$ cat src/rtl/pc_pkg.sv
// Shared types and defaults for the fetch PC generator.
// Holds the FSM state encoding, the next-PC select and event codes, and the parameter defaults.
package pc_pkg;

    localparam int unsigned XLEN_DEF      = 32;
    localparam int unsigned INC_DEF       = 4;
    localparam logic [31:0] RESET_VEC_DEF = 32'h0000_0000;
    localparam logic [31:0] TRAP_VEC_DEF  = 32'h0000_0100;

    typedef enum logic [1:0] {
        ST_BOOT = 2'b00,
        ST_RUN  = 2'b01,
        ST_HALT = 2'b10,
        ST_TRAP = 2'b11
    } pc_state_e;

    typedef enum logic [1:0] {
        SEL_HOLD   = 2'd0,
        SEL_INC    = 2'd1,
        SEL_TARGET = 2'd2,
        SEL_TRAP   = 2'd3
    } pc_sel_e;

    typedef enum logic [1:0] {
        EVT_NONE     = 2'd0,
        EVT_TRAP     = 2'd1,
        EVT_MISALIGN = 2'd2,
        EVT_REDIR    = 2'd3
    } pc_evt_e;

endpackage

$ cat src/rtl/pc_gen_if.sv
// Fetch-side bundle of pc_gen: pipeline control in, fetch request and status out.
// Signal suffixes are relative to pc_gen, which uses the slave modport.
interface pc_gen_if #(
    parameter int unsigned XLEN = pc_pkg::XLEN_DEF
);
    logic            stall_i;
    logic            redir_valid_i;
    logic [XLEN-1:0] redir_target_i;
    logic            trap_i;
    logic            halt_i;
    logic            resume_i;
    logic            fetch_ready_i;
    logic [XLEN-1:0] pc_o;
    logic            fetch_valid_o;
    logic            flush_o;
    logic            misalign_o;
    logic [1:0]      state_o;

    modport master (
        output stall_i, redir_valid_i, redir_target_i, trap_i, halt_i, resume_i, fetch_ready_i,
        input  pc_o, fetch_valid_o, flush_o, misalign_o, state_o
    );

    modport slave (
        input  stall_i, redir_valid_i, redir_target_i, trap_i, halt_i, resume_i, fetch_ready_i,
        output pc_o, fetch_valid_o, flush_o, misalign_o, state_o
    );

endinterface

$ cat src/rtl/pc_next_sel.sv
// Next-PC mux: hold, increment (wrapping), redirect target or trap vector; flags unaligned targets.
// Purely combinational, no backpressure of its own.
module pc_next_sel
    import pc_pkg::*;
#(
    parameter int unsigned     XLEN     = XLEN_DEF,
    parameter int unsigned     INC      = INC_DEF,
    parameter logic [XLEN-1:0] TRAP_VEC = XLEN'(TRAP_VEC_DEF)
) (
    input  pc_sel_e         sel_i,
    input  logic [XLEN-1:0] pc_i,
    input  logic [XLEN-1:0] target_i,
    output logic [XLEN-1:0] nxt_pc_o,
    output logic            misalign_o
);

    localparam logic [XLEN-1:0] INC_W      = XLEN'(INC);
    localparam logic [XLEN-1:0] ALIGN_MASK = XLEN'(INC - 1);

    assign misalign_o = (target_i & ALIGN_MASK) != '0;

    always_comb begin
        nxt_pc_o = pc_i;
        case (sel_i)
            SEL_HOLD:   nxt_pc_o = pc_i;
            SEL_INC:    nxt_pc_o = pc_i + INC_W;
            SEL_TARGET: nxt_pc_o = target_i;
            SEL_TRAP:   nxt_pc_o = TRAP_VEC;
            default:    nxt_pc_o = pc_i;
        endcase
    end

endmodule

$ cat src/rtl/pc_gen.sv
// Fetch PC generator FSM (BOOT/RUN/HALT/TRAP); every output is registered, so changes show one cycle later.
// The PC advances only on an accepted fetch; redirects and traps ignore stall_i and fetch_ready_i.
module pc_gen
    import pc_pkg::*;
#(
    parameter int unsigned     XLEN      = XLEN_DEF,
    parameter logic [XLEN-1:0] RESET_VEC = XLEN'(RESET_VEC_DEF),
    parameter logic [XLEN-1:0] TRAP_VEC  = XLEN'(TRAP_VEC_DEF),
    parameter int unsigned     INC       = INC_DEF
) (
    input logic    clk,
    input logic    rst,
    pc_gen_if.slave bus
);

    pc_state_e       state_q, state_d;
    logic [XLEN-1:0] pc_q, pc_d;
    logic            fetch_valid_q, fetch_valid_d;
    logic            flush_q, flush_d;
    logic            misalign_q, misalign_d;
    pc_sel_e         pc_sel;
    pc_evt_e         evt;
    logic            tgt_misaligned;

    pc_next_sel #(
        .XLEN     (XLEN),
        .INC      (INC),
        .TRAP_VEC (TRAP_VEC)
    ) u_next_sel (
        .sel_i      (pc_sel),
        .pc_i       (pc_q),
        .target_i   (bus.redir_target_i),
        .nxt_pc_o   (pc_d),
        .misalign_o (tgt_misaligned)
    );

    always_ff @(posedge clk) begin
        if (rst) begin
            state_q       <= ST_BOOT;
            pc_q          <= RESET_VEC;
            fetch_valid_q <= 1'b0;
            flush_q       <= 1'b0;
            misalign_q    <= 1'b0;
        end else begin
            state_q       <= state_d;
            pc_q          <= pc_d;
            fetch_valid_q <= fetch_valid_d;
            flush_q       <= flush_d;
            misalign_q    <= misalign_d;
        end
    end

    // Priority inside RUN: trap > misaligned redirect > redirect > halt > stall > advance.
    always_comb begin
        state_d = state_q;
        pc_sel  = SEL_HOLD;
        evt     = EVT_NONE;
        case (state_q)
            ST_BOOT, ST_TRAP: begin
                if (bus.trap_i) begin
                    state_d = ST_TRAP;
                    pc_sel  = SEL_TRAP;
                    evt     = EVT_TRAP;
                end else begin
                    state_d = ST_RUN;
                end
            end
            ST_RUN: begin
                if (bus.trap_i) begin
                    state_d = ST_TRAP;
                    pc_sel  = SEL_TRAP;
                    evt     = EVT_TRAP;
                end else if (bus.redir_valid_i && tgt_misaligned) begin
                    state_d = ST_TRAP;
                    pc_sel  = SEL_TRAP;
                    evt     = EVT_MISALIGN;
                end else if (bus.redir_valid_i) begin
                    pc_sel  = SEL_TARGET;
                    evt     = EVT_REDIR;
                end else if (bus.halt_i) begin
                    state_d = ST_HALT;
                end else if (!bus.stall_i && bus.fetch_ready_i) begin
                    pc_sel  = SEL_INC;
                end
            end
            ST_HALT: begin
                if (bus.trap_i) begin
                    state_d = ST_TRAP;
                    pc_sel  = SEL_TRAP;
                    evt     = EVT_TRAP;
                end else if (bus.redir_valid_i) begin
                    pc_sel  = SEL_TARGET;
                    evt     = EVT_REDIR;
                end else if (bus.resume_i) begin
                    state_d = ST_RUN;
                end
            end
        endcase
    end

    always_comb begin
        fetch_valid_d = (state_d == ST_RUN);
        flush_d       = (evt != EVT_NONE);
        misalign_d    = (evt == EVT_MISALIGN);
    end

    assign bus.pc_o          = pc_q;
    assign bus.fetch_valid_o = fetch_valid_q;
    assign bus.flush_o       = flush_q;
    assign bus.misalign_o    = misalign_q;
    assign bus.state_o       = state_q;

endmodule

$ cat src/flat_wrapper.sv
// flat-port wrapper written by rule: the top's interface ports become plain ports
module pc_gen_flat import pc_pkg::*;
#(
    parameter int unsigned     XLEN      = XLEN_DEF,
    parameter logic [XLEN-1:0] RESET_VEC = XLEN'(RESET_VEC_DEF),
    parameter logic [XLEN-1:0] TRAP_VEC  = XLEN'(TRAP_VEC_DEF),
    parameter int unsigned     INC       = INC_DEF
)
  (clk, rst, bus_stall_i, bus_redir_valid_i, bus_redir_target_i, bus_trap_i, bus_halt_i, bus_resume_i, bus_fetch_ready_i, bus_pc_o, bus_fetch_valid_o, bus_flush_o, bus_misalign_o, bus_state_o);
  pc_gen_if #(.XLEN(XLEN)) bus_i ();
  input logic clk;
  input logic rst;
  input wire logic [$bits(bus_i.stall_i)-1:0] bus_stall_i;
  input wire logic [$bits(bus_i.redir_valid_i)-1:0] bus_redir_valid_i;
  input wire logic [$bits(bus_i.redir_target_i)-1:0] bus_redir_target_i;
  input wire logic [$bits(bus_i.trap_i)-1:0] bus_trap_i;
  input wire logic [$bits(bus_i.halt_i)-1:0] bus_halt_i;
  input wire logic [$bits(bus_i.resume_i)-1:0] bus_resume_i;
  input wire logic [$bits(bus_i.fetch_ready_i)-1:0] bus_fetch_ready_i;
  output wire logic [$bits(bus_i.pc_o)-1:0] bus_pc_o;
  output wire logic [$bits(bus_i.fetch_valid_o)-1:0] bus_fetch_valid_o;
  output wire logic [$bits(bus_i.flush_o)-1:0] bus_flush_o;
  output wire logic [$bits(bus_i.misalign_o)-1:0] bus_misalign_o;
  output wire logic [$bits(bus_i.state_o)-1:0] bus_state_o;
  assign bus_i.stall_i = bus_stall_i;
  assign bus_i.redir_valid_i = bus_redir_valid_i;
  assign bus_i.redir_target_i = bus_redir_target_i;
  assign bus_i.trap_i = bus_trap_i;
  assign bus_i.halt_i = bus_halt_i;
  assign bus_i.resume_i = bus_resume_i;
  assign bus_i.fetch_ready_i = bus_fetch_ready_i;
  assign bus_pc_o = bus_i.pc_o;
  assign bus_fetch_valid_o = bus_i.fetch_valid_o;
  assign bus_flush_o = bus_i.flush_o;
  assign bus_misalign_o = bus_i.misalign_o;
  assign bus_state_o = bus_i.state_o;
  pc_gen #(.XLEN(XLEN), .RESET_VEC(RESET_VEC), .TRAP_VEC(TRAP_VEC), .INC(INC)) u_core (.clk(clk), .rst(rst), .bus(bus_i));
endmodule
$ cat config.mk
export PLATFORM = asap7
export DESIGN_NAME = pc_gen_flat
export DESIGN_NICKNAME = d
export VERILOG_FILES = /design/src/rtl/pc_pkg.sv /design/src/rtl/pc_gen_if.sv /design/src/rtl/pc_next_sel.sv /design/src/rtl/pc_gen.sv /design/src/flat_wrapper.sv
export SDC_FILE = /design/constraint.sdc
export NUM_CORES = 1
export LEC_CHECK = 0
export BUFFER_PORTS_ARGS = -buffer_cell BUFx2_ASAP7_75t_R
export CORE_MARGIN = 3
export CORE_UTILIZATION = 58
export CORNER = TC
export DETAILED_ROUTE_END_ITERATION = 12
export PLACE_DENSITY = 0.88
export SLEW_MARGIN = 20
export SYNTH_ARGS = -nofsm -noshare
export SYNTH_HDL_FRONTEND = slang
export SYNTH_SLANG_ARGS = --single-unit
$ cat constraint.sdc
# times in ps, capacitances in fF
create_clock -name clk -period 740 [get_ports clk]
set_clock_uncertainty 15 [all_clocks]
set_input_delay 74 -clock clk [delete_from_list [all_inputs] [get_ports clk]]
set_output_delay 74 -clock clk [all_outputs]
set_load 3 [all_outputs]
==> reports/results.ini, run 1 <==
[status]
status = completed

[critical_path]
crit_arrival_ps = 400
worstSetupStartpointType = register
r2r_start = u_core.bus.pc_o[5]
path_max_fanout = 9
critPathRequiredTime_ps = 777
end_kind = register
crit_type = register to register
startpoint = u_core.bus.pc_o[5]

[yosys]
syn_inst = 290
yosysWarnings = 1
synth_area_leaders = DFFHQNx1 (30%), INVx1 (5.8%), OR3x1 (5.2%)
ys_seq_area_share_pct = 30.5
ys_ff_latch = 37
syn_avg_cell_area_sq_um = 0.122
synthesis.area_sq_um = 35.4
synth_nets = 330
yosys.area.top_type_share_pct = 30.5
synth_area_leader_cell = DFFHQNx1
synth.distinct_cells = 31

[timing]
rsz0062_at_grt = false
tightest_slew_ps = 214
min_period_ps = 362
max_freq_ghz = 2.76
tns_ps = 0
max-slew-margin-rel_pct = 33.1
hold_viol = 0
setup_viol = 0
drv_slew = 0
period_share_pct = 49.0
fin_ws_ps = 378
holdWs_ps = 28.1

[grt]
grt_overflow = 0
grt_pass1_wl_mm = 1.45
grt_max_degree = 32
grt_util_all_layers_pct = 5.78
grt_pass1_vias = 2837

[layout]
diodes = 0
post-route-util_pct = 71.3
area_growth_pct = 18.4
nets = 396
layout-drive-gt1-share_pct = 39.3
layout_commonest_cell = BUFx2
fin_area_sq_um = 41.9
final_cell_mix = BUFx2 (82), INVx1 (47), DFFHQNx1 (37)

[place]
port_buffers = 76
pre_cts_slack_ps = 366
dpl.hpwl_microns = 747
placed_area_sq_um = 41.4
place_congestion = 0.541

[floorplan]
row_count = 28
die_area_sq_um = 191
core_area_sq_um = 58.8
die_h_microns = 13.8
io_pins = 77
initial_utilization_pct = 60.2
die_w_microns = 13.8

[power_and_ir_drop]
max-vdd-ir-drop_mv = 0.820
powerDensity_nw_per_um2 = 3240
p_leak_uw = 0.0351

[routing]
dr_total_vias = 3073
drt_iter0_drc = 58
ant_nets = 0
wl_per_cell_microns = 2.30
vias_per_cell = 7.46
drtPass1Iterations = 4
drcViolationCount = 0
routed_wl_microns = 946

[flow_run]
maxCapViolations = 0

[clocking]
cts_sinks = 37
cts-root-buf = BUFx2
cts_tree = built
clk_pin_slew_ps = 35
htreeDepth = 2
clock_latency_ps = 54
hold_buffers = 0
cts_resized = 0
clockBufferDepth = 2
cts-buffers-inserted = 5
cts_setup_buffers = 0

[worst_hold_path]
min_from = bus_redir_target_i[16]
min_path_type = input port to register

## critical path: stages (launching register included)
cell	delay, ps
DFFHQNx1	72
OR5x1	81
OR3x1	67
OR4x1	52
OA211x2	39
OA211x2	33
## sequential cells by signal, indices dropped and copies added (netlist names)
register,cells
u_core.bus.pc_o,32
u_core.bus.flush_o,1
u_core.bus.fetch_valid_o,1
u_core.bus.misalign_o,1
u_core.bus.state_o,2
## metal layers
| metal | wire, microns | GRT usage, % | vias up | share of wire (%) |
|---|---|---|---|---|
| M7 | 0 | 0 | - | 0 |
| M6 | 0 | 0 | 0 | 0 |
| M5 | 90 | 3.59 | 4 | 9.5 |
| M4 | 141 | 3.84 | 59 | 15 |
| M3 | 408 | 10.1 | 229 | 43 |
| M2 | 306 | 11.1 | 1610 | 32 |
| M1 | - | - | 1171 | - |
## synthesized netlist by cell type, drive strengths merged
library cell / count
OA21: 7
OAI21: 5
AO22: 4
NOR3: 5
OR5: 5
INV: 47
OA211: 15
OR2: 7
BUF: 20
AO221: 10
AO32: 6
AND2: 9
OR3: 21
AOI211: 1
OR4: 13
AND4: 4
XNOR2: 7
AO222: 2
AOI21: 10
AO21: 11
OA31: 2
AND3: 11
DFFHQN: 37
NAND3: 1
XOR2: 2
AOI221: 6
NAND2: 15
NOR2: 7
## worst paths after layout
path,cells after the start,end,slack (ps)
max,5,u_core.bus.pc_o[24],378
min,3,u_core.bus.pc_o[16],28
max reg2reg,5,u_core.bus.pc_o[24],378
min reg2reg,1,u_core.bus.pc_o[28],52
## per-stage QoR
stage | power (uW) | std cells
finish | 136 | 412
global route | 140 | 412
CTS | 136 | 412
detailed placement | 108 | 405
global placement | 108 | 403
floorplan | 97.7 | 290
## cell families after synthesis
group                     after synthesis  synth area share [%]
and+or+nand+nor                        98                  26.8
AOI/OAI and AO/OA                      79                  28.4
xor gates and xnor gates                9                  4.08
buffers and inverters                  67                  10.3
DFF                                    37                  30.5
## final cells by class
cell class                      count  area [sq um]
Fill cell                         309          16.9
Inverter                           47          2.06
Sequential cell                    37          10.8
Timing Repair Buffer               79          5.92
Multi-Input combinational cell    186          21.0
Clock buffer                        7         0.554
Tap cell                           56          1.63
## power by group
part | switching (uW) | internal (uW)
clock network | 19.3 | 10.7
logic | 19.3 | 17.3
registers | 5.30 | 63.9
(Power assumes the default switching activity.)
==> run 2, diff against run 1 <==
Settings changed: CORE_UTILIZATION 58 to 48, PLACE_DENSITY 0.88 to 0.78.
Clock period 740 ps to 320 ps, I/O delays scaled along.
==> run 2 against run 1 <==
Compared with the run above: sequential share of layout area is 2.3 points lower; flip-flop and latch count is the same; utilization decreased by 4.5 points; critical endpoint is now u_core.bus.pc_o[23]; largest cell class unchanged; largest power group unchanged.
==> reports/results.ini, run 2 (same netlist as run 1, synthesis figures left out) <==
[routing]
vias_per_cell = 6.88  ; -7.8%
m3WireLength_microns = 432  ; +5.9%
wl_per_cell_microns = 2.12  ; -7.8%
dr_total_vias = 3204  ; +4.3%
m4WireLength_microns = 137  ; -2.8%
drtPass1Iterations = 4  ; unchanged
routed_wl_microns = 987  ; +4.3%
drt_iter0_drc = 131  ; +130%
drcViolationCount = 0  ; unchanged
wirelength_m2_microns = 333  ; +8.8%
ant_nets = 0  ; unchanged

[critical_path]
path_max_fanout = 32  ; +23
crit_type = register to register
r2r_start = u_core.bus.state_o[0]
critPathRequiredTime_ps = 349  ; -429 ps
worstSetupStartpointType = register
startpoint = u_core.bus.state_o[0]
crit_arrival_ps = 343  ; -56 ps
end_kind = register

[timing]
drv_slew = 0  ; unchanged
rsz0062_at_grt = false
max_freq_ghz = 3.18  ; +15%
hold_viol = 0  ; unchanged
max-slew-margin-rel_pct = 43.5  ; +10 points
holdWs_ps = 3.15  ; -25.0 ps
tightest_slew_ps = 181  ; -33.0 ps
tns_ps = 0  ; unchanged
period_share_pct = 98.3  ; +49 points
min_period_ps = 315  ; -47.6 ps
setup_viol = 0  ; unchanged

[layout]
post-route-util_pct = 66.8  ; -4.5 points
largest_reg_flops = 32  ; unchanged
nets = 445  ; +12%
area_growth_pct = 30.4
final_cell_mix = BUFx2 (108), INVx1 (47), DFFHQNx1 (36)
n_fill_cell = 374  ; +21%
diodes = 0  ; unchanged
layout_commonest_cell = BUFx2
layout-drive-gt1-share_pct = 47.0  ; +7.7 points

[worst_hold_path]
min_from = bus_trap_i
min_path_type = input port to register

[place]
place_congestion = 0.560  ; +3.5%
dpl.hpwl_microns = 775  ; +3.7%
port_buffers = 76  ; unchanged

[power_and_ir_drop]
max-vdd-ir-drop_mv = 2.11  ; +160%
power.total_uw = 344  ; +150%
p_leak_uw = 0.0413  ; +17%
powerDensity_nw_per_um2 = 7450  ; +130%

[grt]
grt_pass1_wl_mm = 1.50  ; +3.5%
grt_util_all_layers_pct = 5.43  ; -0.34 points
grt_pass1_vias = 2976  ; +4.9%
grt_max_degree = 33  ; +3.1%
grt_overflow = 0  ; unchanged

[clocking]
htreeDepth = 2  ; unchanged
cts_setup_buffers = 0  ; unchanged
clockBufferDepth = 2  ; unchanged
cts-buffers-inserted = 5  ; unchanged
cts_sinks = 37  ; unchanged
cts-root-buf = BUFx2
cts_tree = built
clk_pin_slew_ps = 36  ; about the same
clock_latency_ps = 54  ; about the same

[floorplan]
initial_utilization_pct = 51.2  ; -9.0 points
die_h_microns = 14.6  ; +5.6%
io_pins = 77  ; unchanged
core_area_sq_um = 69.1  ; +18%
die_w_microns = 14.6  ; +5.6%
die_area_sq_um = 213  ; +12%
row_count = 30  ; +7.1%

[flow_run]
maxCapViolations = 0  ; unchanged

[status]
status = completed

## run 2: cell count changes in the layout (fill, tap and decap cells not counted), sizes merged
cell	previous run	this run
BUF	86	136
## run 2: path summary, 6_finish.rpt
path,end,cells after the start,slack (ps)
max reg2reg,u_core.bus.pc_o[23],7,5
min reg2reg,u_core.bus.pc_o[29],1,56
max,u_core.bus.pc_o[23],7,5
min,u_core.bus.misalign_o,4,3
## run 2: area by class of cell
cell class              instances  area (sq um)  area share [%]
flip-flops and latches         37          10.8            23.4
multi-input cells             186          21.0            45.4
inverters                      47          2.06            4.45
well taps                      60          1.75            3.79
repair buffers                128          9.81            21.2
clock buffers                   8         0.802            1.74
## run 2: power breakdown
group | total [uW] | internal, uW | switching [uW]
sequential | 155 | 148 | 7.24
combinational | 102 | 49.7 | 52.6
clock | 86.8 | 40.2 | 46.5
total | 344 | 238 | 106
## run 2: metrics by stage
step	worst slack (ps)	std cells	instance area, sq um
floorplan	1.90	290	35.4
global placement	14.4	431	43.4
detailed placement	11.8	431	43.4
CTS	6.44	462	45.9
global route	1.16	466	46.2
finish	5.30	466	46.2
## run 2: what timing repair did
action	CTS	global route
hold buffers	23	4
gates resized for setup	0	1
hold endpoints to repair	22	4
setup endpoints to repair	0	1
## run 2: critical path, stage by stage (launching register included)
cell and delay [ps]:
DFFHQNx2 80, XOR2x2 41, AOI21x1 16, AND3x1 38, BUFx6f 35, AOI21x1 21, AOI221x1 19, BUFx2 24
## run 2: metal layers
metal | GRT usage [%] | share of wire, % | up-vias
M1 | - | - | 1270
M2 | 10.4 | 34 | 1663
M3 | 9.86 | 44 | 217
M4 | 3.70 | 14 | 54
M5 | 2.80 | 8.5 | 0
M6 | 0 | 0 | 0
M7 | 0 | 0 | -
==> run 3, diff against run 2 <==
Settings changed: ABC_AREA set to 1, CORE_UTILIZATION 48 to 60, PLACE_DENSITY 0.78 to 0.88.
Clock period 320 ps to 370 ps, I/O delays scaled along.
==> run 3 against run 2 <==
Compared with the run above: non-clock buffer count is 4 higher; highest routed layer unchanged; flip-flop and latch count stayed put; total power is 2.1% higher; register-to-register slack better by 45 ps; area after synthesis is 20% higher; clock power is 22% higher; largest power group unchanged; worst setup slack better by 45 ps; critical endpoint is now u_core.bus.pc_o[15].
==> reports/results.ini, run 3 <==
[layout]
diodes = 0  ; unchanged
final_cell_mix = BUFx2 (130), NOR2x1 (73), AOI21x1 (58)
nets = 537  ; +21%
layout_commonest_cell = BUFx2
post-route-util_pct = 79.8  ; +13 points
layout-drive-gt1-share_pct = 32.7  ; -14 points
largest_reg_flops = 32  ; unchanged
area_growth_pct = 27.1
stdcell_count = 558  ; +20%

[status]
status = completed

[clocking]
cts_tree = built
cts-root-buf = BUFx2
clockBufferDepth = 2  ; unchanged
cts_sinks = 37  ; unchanged
htreeDepth = 2  ; unchanged
clk_pin_slew_ps = 40  ; +4 ps
cts-buffers-inserted = 5  ; unchanged
clock_latency_ps = 56  ; +2 ps

[routing]
drt_iter0_drc = 53  ; -60%
routed_wl_mm = 1.03  ; +4.5%
ant_nets = 0  ; unchanged
dr_total_vias = 3487  ; +8.8%
drcViolationCount = 0  ; unchanged
drtPass1Iterations = 4  ; unchanged
wl_per_cell_microns = 1.85  ; -13%
vias_per_cell = 6.25  ; -9.1%

[timing]
drv_slew = 0  ; unchanged
tns_ps = 0  ; unchanged
rsz0062_at_grt = false
max-slew-margin-rel_pct = 65.5  ; +22 points
hold_viol = 0  ; unchanged
setup_viol = 0  ; unchanged
max_freq_ghz = 3.13  ; -1.6%
min_period_ps = 320  ; +5.18 ps
period_share_pct = 86.5  ; -12 points
tightest_slew_ps = 110  ; -70.4 ps

[yosys]
syn_avg_cell_area_sq_um = 0.114  ; -6.3%
synth_nets = 412  ; +25%
ys_ff_latch = 37  ; unchanged
synth_area_leader_cell = DFFHQNx1
yosys-top-cells-count = NOR2x1 (73), AOI21x1 (58), NAND2x1 (55)
syn_inst = 372  ; +28%
yosysMostFrequentCell = NOR2x1
synth.distinct_cells = 21  ; -32%
yosysWarnings = 1  ; unchanged
synth-main-ff-cell = DFFHQNx1
async_flop_share_pct = 0  ; unchanged
ys_seq_area_share_pct = 25.4  ; -5.1 points
yosys.area.top_type_share_pct = 25.4  ; -5.1 points
synth_area_leaders = DFFHQNx1 (25%), AOI21x1 (16%), NOR2x1 (15%)
synthesis.area_sq_um = 42.6  ; +20%

[place]
place_congestion = 0.553  ; -1.1%
dpl.hpwl_microns = 840  ; +8.3%
port_buffers = 76  ; unchanged
place_inst = 501  ; +16%

[floorplan]
initial_utilization_pct = 62.8  ; +12 points
row_count = 30  ; unchanged
die_h_microns = 14.4  ; -1.1%
core_area_sq_um = 67.8  ; -1.9%
die_w_microns = 14.4  ; -1.1%
die_area_sq_um = 208  ; -2.3%
io_pins = 77  ; unchanged

[critical_path]
worstSetupStartpointType = register
critPathRequiredTime_ps = 395  ; +47 ps
path_max_fanout = 29  ; -9.4%
slowest_stage = DFFHQNx1
crit_arrival_ps = 345  ; +2 ps
max_stage_delay_ps = 76  ; -5 ps
crit_type = register to register
crit_top_cell = AOI21x1
path_cells = XOR2x2 -> AOI21x1 -> NAND2x1 -> BUFx3 -> OAI21x1 -> AOI21x1
crit_buf_inv = 1  ; -1
cp_top_family = flip-flops
end_kind = register

[grt]
grt_util_all_layers_pct = 6.03  ; +0.60 points
grt_pass1_wl_mm = 1.66  ; +11%
grt_overflow = 0  ; unchanged
grt_pass1_vias = 3415  ; +15%
grt_max_degree = 30  ; -9.1%

[power_and_ir_drop]
powerDensity_nw_per_um2 = 6500  ; -13%
p_leak_uw = 0.0425  ; +3.0%
max-vdd-ir-drop_mv = 2.00  ; -5.3%

[flow_run]
maxCapViolations = 0  ; unchanged

[worst_hold_path]
min_path_type = input port to register

[run 3: cell count changes after synthesis, sizes merged, moves of 7 or more]
cell / delta
NOR2: +67
AOI21: +48
NAND2: +40
OAI21: +38
OR3: -19
OA211: -15
OR4: -13
AO221: -10
NAND3: +10
AND3: -8
AO21: -7
OR2: -7
XNOR2: -7
[run 3: worst paths after layout]
check / startpoint / end / slack [ps] / depth (start not counted)
worst min register to register: u_core.bus.pc_o[31] / u_core.bus.pc_o[31] / 59 / 3
worst min-delay path: rst / u_core.bus.flush_o / 0.4 / 3
worst max register to register: u_core.bus.state_o[1] / u_core.bus.pc_o[15] / 50 / 6
worst max-delay path: u_core.bus.state_o[1] / u_core.bus.pc_o[15] / 50 / 6
[run 3: area by class of cell]
type                       instances  area (sq um)
timing repair buffer             132          9.78
sequential                        37          10.8
fill                             320          13.7
inverter                          50          2.29
clock buffer                       8          1.21
multi-input combinational        271          28.3
tap                               60          1.75
[run 3: worst register-to-register path, stage by stage (launching register included)]
cell	delay, ps
DFFHQNx1	76
XOR2x2	48
AOI21x1	24
NAND2x1	30
BUFx3	62
OAI21x1	33
AOI21x1	17
[run 3: metal layers]
| layer | wire [microns] | global-route usage, % |
|---|---|---|
| M5 | 70 | 2.75 |
| M4 | 144 | 3.75 |
| M3 | 462 | 11.3 |
| M2 | 353 | 11.8 |
| M6 | 0 | 0 |
| M7 | 0 | 0 |
[run 3: stage by stage]
step	power (uW)	worst slack, ps	instance area, sq um	hold WS, ps
finish	351	50.1	54.1	0.385
global route	361	37.9	54.1	0.297
CTS	351	53.6	53.6	0.0786
detailed placement	243	58.4	49.3	47.6
global placement	241	64.8	49.3	46.9
floorplan	217	76.2	42.6	28.3
[run 3: kinds of logic after synthesis]
group	share of synthesized area [%]
AOI/OAI and AO/OA	30.7
buffers and inverters	8.22
and+or+nand+nor	33.4
xor gates and xnor gates	2.26
DFF	25.4
[run 3: timing repair]
item                                   in CTS  in global routing
setup buffers                               0                  0
endpoints found under the hold margin      35                  7
hold buffers                               42                  7
gates resized for setup                     0                  0
[run 3: where the power goes]
group          switching [uW]  internal, uW  leakage, uW
clock network            42.6          63.0      0.00167
logic                    63.4          41.9       0.0326
registers                10.8           130      0.00830
total                     117           235       0.0425
